==> src/rtl/mem_stage.sv <==
// MIPS memory stage: word-addressed data RAM below MMIO_BASE, and above it a
// STATUS/DROPCLR register pair plus a posted-write queue drained over valid/ready.
module mem_stage #(
    parameter int unsigned RAM_WORDS  = 64,
    parameter logic [31:0] MMIO_BASE  = 32'hFFFF_0000,
    parameter int unsigned FIFO_DEPTH = 4
) (
    input  logic        clk_i,
    input  logic        reset_i,
    input  logic        enable_wmem_i,
    input  logic [31:0] alu_out_i32,
    input  logic [31:0] write_data_i32,
    output logic [31:0] read_data_o32,
    output logic        mmio_valid_o,
    input  logic        mmio_ready_i,
    output logic [15:0] mmio_addr_o16,
    output logic [31:0] mmio_data_o32,
    output logic [7:0]  drop_count_o8
);

    localparam int unsigned IW = $clog2(RAM_WORDS);
    localparam int unsigned PW = $clog2(FIFO_DEPTH);
    localparam int unsigned CW = $clog2(FIFO_DEPTH + 1);

    typedef struct packed {
        logic [15:0] addr;
        logic [31:0] data;
    } mmio_req_t;

    logic [31:0]   ram_q  [RAM_WORDS];
    mmio_req_t     fifo_q [FIFO_DEPTH];

    logic [PW-1:0] wptr_q, wptr_d;
    logic [PW-1:0] rptr_q, rptr_d;
    logic [CW-1:0] count_q, count_d;
    logic [7:0]    drop_q, drop_d;

    logic          is_mmio, is_reg, is_queue, reg_status, reg_dropclr;
    logic          full, pop, push_req, push, drop;
    logic [15:0]   offset;
    logic [IW-1:0] ram_idx;
    mmio_req_t     head;

    assign is_mmio     = alu_out_i32 >= MMIO_BASE;
    assign offset      = alu_out_i32[15:0];
    assign ram_idx     = alu_out_i32[IW+1:2];
    assign is_reg      = is_mmio && (offset[15:4] == 12'h000);
    assign is_queue    = is_mmio && !is_reg;
    assign reg_status  = is_reg && (offset[3:2] == 2'd0);
    assign reg_dropclr = is_reg && (offset[3:2] == 2'd1);

    assign full     = (count_q == CW'(FIFO_DEPTH));
    assign pop      = mmio_valid_o && mmio_ready_i;
    assign push_req = enable_wmem_i && is_queue;
    // A full queue still takes a store when the head leaves on the same edge.
    assign push     = push_req && (!full || pop);
    assign drop     = push_req && full && !pop;

    always_comb begin
        wptr_d  = wptr_q;
        rptr_d  = rptr_q;
        count_d = count_q;
        drop_d  = drop_q;
        if (push) wptr_d = wptr_q + PW'(1);
        if (pop)  rptr_d = rptr_q + PW'(1);
        if (push && !pop)      count_d = count_q + CW'(1);
        else if (pop && !push) count_d = count_q - CW'(1);
        if (enable_wmem_i && reg_dropclr)  drop_d = 8'd0;
        else if (drop && drop_q != 8'hFF)  drop_d = drop_q + 8'd1;
        if (!reset_i) begin
            wptr_d  = '0;
            rptr_d  = '0;
            count_d = '0;
            drop_d  = '0;
        end
    end

    always_ff @(posedge clk_i) begin
        wptr_q  <= wptr_d;
        rptr_q  <= rptr_d;
        count_q <= count_d;
        drop_q  <= drop_d;
    end

    // Storage arrays carry no reset; stores seen during reset are discarded.
    always_ff @(posedge clk_i) begin
        if (reset_i && enable_wmem_i && !is_mmio) ram_q[ram_idx] <= write_data_i32;
        if (reset_i && push) fifo_q[wptr_q] <= {offset, write_data_i32};
    end

    assign head          = fifo_q[rptr_q];
    assign mmio_valid_o  = (count_q != '0);
    assign mmio_addr_o16 = mmio_valid_o ? head.addr : 16'h0000;
    assign mmio_data_o32 = mmio_valid_o ? head.data : 32'h0;
    assign drop_count_o8 = drop_q;

    always_comb begin
        read_data_o32 = 32'h0;
        if (!is_mmio)        read_data_o32 = ram_q[ram_idx];
        else if (reg_status) read_data_o32 = {16'h0000, drop_q, 8'(count_q)};
    end

endmodule

==> config.mk <==
export PLATFORM = asap7
export DESIGN_NAME = mem_stage
export DESIGN_NICKNAME = d
export VERILOG_FILES = /design/src/rtl/mem_stage.sv
export SDC_FILE = /design/constraint.sdc
export NUM_CORES = 2
export LEC_CHECK = 0
export BUFFER_PORTS_ARGS = -buffer_cell BUFx2_ASAP7_75t_R
export CORE_MARGIN = 3
export CORE_UTILIZATION = 55
export CORNER = WC
export CTS_BUF_LIST = BUFx2_ASAP7_75t_R BUFx4_ASAP7_75t_R BUFx8_ASAP7_75t_R
export CTS_CLUSTER_SIZE = 20
export DETAILED_ROUTE_END_ITERATION = 16
export PLACE_DENSITY = 0.73
export SLEW_MARGIN = 20
export SYNTH_ARGS = -nofsm -noshare
export SYNTH_HDL_FRONTEND = slang
export SYNTH_SLANG_ARGS = --single-unit
==> constraint.sdc <==
# times in ps, capacitances in fF
create_clock -name clk_i -period 560 [get_ports clk_i]
set_input_delay 28 -clock clk_i [delete_from_list [all_inputs] [get_ports clk_i]]
set_output_delay 28 -clock clk_i [all_outputs]
set_load 2 [all_outputs]
==> results.md <==
* Final Critical Period at 689.2 ps
* Worst min path class: input port to register
* CTS Buf Count at 285
* R2R setup slack at 50 ps
* Most frequent cells in the layout: 2255 x DFFHQNx1, 2230 x NAND2x1, 1497 x OA21x2
* Fmax at 1.451 GHz
* Power Density at 5549 nW/um^2
* Die Wd at 59.00 um
* Largest net degree at the start of global routing at 58
* Gr usage total at 14.17%
* Leak at 22410 nW
* Final Non-Filler Cells at 13690
* Bufs on Longest Clock Path at 4
* Layout area overhead at 9.673%
* Critical Path AT at 661 ps
* Clock Latency Late Sink at 183 ps
* Maximum vdd drop at 2562 uV
* Grt ovf at 0
* Synth top area share at 42.60%
* H-tree depth at 5
* Count of cell types in the netlist at 34
* Worst r2r dst: fifo_q[3][28]
* First-pass GRT wire length at 61560 um
* DRT Pass-1 Iters at 5
* Fill count at 13520
* Die area at 3481 um^2
* Worst R2R Start: count_q[0]
* Post-route ant nets at 0
* Fin crit share at 123.1%
* Slew margin rel. at 24.74%
* Hold Violations, Final at 0
* PnR worst setup slack at -129.2 ps
* Post-synth net total at 12360
* Post-DR vias/cell at 8.540
* Setup TNS at -3214 ps
* IO buf count at 156
* RSZ-0062 raised after global routing: yes
* HP Start: write_data_i32[2]
* Status: finished, violations left
* CP endpoint kind: output port
* Placer congestion estimate at 0.6116
* Peak fanout along the critical path at 2
* Hold Crit Depth at 6
* Post-synthesis sequential area ratio at 42.60%
* Rows at 195
* Endpoints failing setup at 68
* Share of cells above drive strength 1 at 36.98%
* Initial Util at 55.40%
* Initial drt markers at 2878
* Worst R2R Path Depth at 10
* Hold WS at 21.05 ps
* NumNets Final at 12970
* Mapped cell area at 1545 um^2
* Synth Instances at 12290
* CORE AREA at 2789 um^2
* Clk slew on worst S/H paths at 24 ps
* CTS tree: done
* Root Driver: BUFx8
* Routed wire length at 43230 um
* Slew Limit Fails at 0
* Die Y at 59.00 um
* Setup CP Type: register to output port
* Most common cell after layout, fill and taps aside: DFFHQNx1
* Vias in the first global route at 100600
* Crit. Startpoint: ram_q[9][0]
* Syn avg cell area at 0.1257 um^2
* Synth area leaders: DFFHQNx1 43%, NAND2x1 13%, OA21x2 9.9%, OA211x2 7.9%, AO21x1 6.7%
* Critical Path RT at 532 ps
* Worst-margin pin slew at 240.8 ps
* DR vias at 116900
* Ys flop type: DFFHQNx1
* Dpl hpwl at 28090 um
* Warnings from Yosys at 1
* DRC at 0
* Post-synth ARST share at 0%
* Antenna cell count at 0
* WHS Endpoint: ram_q[36][2]
* # IOs at 157
* Worst slack, placed at -69.13 ps
* Maximum Capacitance Violations at 0
* Clk sinks at 2257
* Post-synthesis register bit count at 2257
* Placed insts at 12680
* Post-Route Skew at 14.18 ps
* Cell taking the most area after synthesis: DFFHQNx1
* CP Launch Type: register
* WL/cell at 3.159 um
* Failing checks: setup timing
layer usage:
metal | up-vias | track usage, % | wire length [um]
M7 | - | 0 | 0
M5 | 31 | 2.361 | 1018
M4 | 830 | 4.911 | 7190
M1 | 42190 | - | -
M6 | 0 | 0 | 53
M3 | 9624 | 29.11 | 20850
M2 | 64210 | 32.40 | 14120
repair_timing:
action,in CTS,in global routing
hold buffers,259,2
hold endpoints to repair,1897,11
pin swaps,323,156
endpoints found under the setup margin,81,80
setup buffers,186,56
cloned,10,8
power breakdown:
group	internal, mW	switching [mW]	total, mW
combinational	0.921	0.693	1.63
clock	1.85	1.35	3.20
sequential	4.34	0.226	4.58
total	7.11	2.27	9.40
per-stage QoR:
| step | total power, mW | instance area, um^2 | util, % |
|---|---|---|---|
| after floorplan | 5.941 | 1545 | - |
| after global placement | 6.166 | 1568 | 56.20 |
| after detailed placement | 6.184 | 1568 | 56.22 |
| after CTS | 9.356 | 1685 | 60.41 |
| after global routing | 9.606 | 1694 | 60.75 |
| final | 9.403 | 1694 | 60.75 |
worst max-delay path by stage:
| stage | to | cells after the start |
|---|---|---|
| 2_1_floorplan | fifo_q[1][45] | 10 |
| 3_3_place_gp | ram_q[52][30] | 10 |
| 3_5_place_dp | ram_q[52][30] | 10 |
| 4_1_cts | read_data_o32[0] | 8 |
| 5_1_grt | read_data_o32[0] | 8 |
| 6_report | read_data_o32[0] | 8 |
synthesized netlist by cell type, types with 10 or more instances:
cell type / n
NOR2x1: 568
OR2x2: 24
OA21x2: 1497
AO21x1: 1183
NAND2x1: 2251
BUFx4f: 13
BUFx12f: 22
AO22x1: 15
OA211x2: 1041
AND2x2: 128
DFFHQNx1: 2257
BUFx3: 214
AO33x2: 72
OR4x1: 18
OAI21x1: 49
AOI22x1: 10
AND3x1: 414
BUFx2: 933
BUFx6f: 37
OR3x1: 467
INVx1: 1035
cell type report:
| class | count | area, um^2 | area share [%] |
|---|---|---|---|
| multi-input combinational | 7783 | 743.7 | 43.89 |
| sequential | 2257 | 658.2 | 38.84 |
| timing repair buffer | 1544 | 157.7 | 9.306 |
| clock buffer | 458 | 70.33 | 4.151 |
| inverter | 1035 | 45.46 | 2.683 |
| tap | 587 | 17.12 | 1.010 |
| clock inverter | 23 | 1.997 | 0.1179 |
kinds of logic after synthesis:
kind of cell	synth area share, %
and+or+nand+nor	22.13
buffers and inverters	9.365
xor gates and xnor gates	0.06228
DFF	42.60
AOI/OAI and AO/OA	25.85
critical path, cell delays in order (launching register included):
cell and delay [ps]:
DFFHQNx1 85, NAND2x1 17, OA211x2 56, OR3x1 58, AO33x2 73, OR3x1 45
OR3x1 62, AO22x2 51, BUFx6f 28
state kept, by name, summed over array words and instances, names as in the netlist, named ones only:
signal / cells
count_q: 3
drop_count_o8: 8
fifo_q: 192
ram_q: 2048
rptr_q: 2
wptr_q: 2
(Power assumes the default switching activity.)
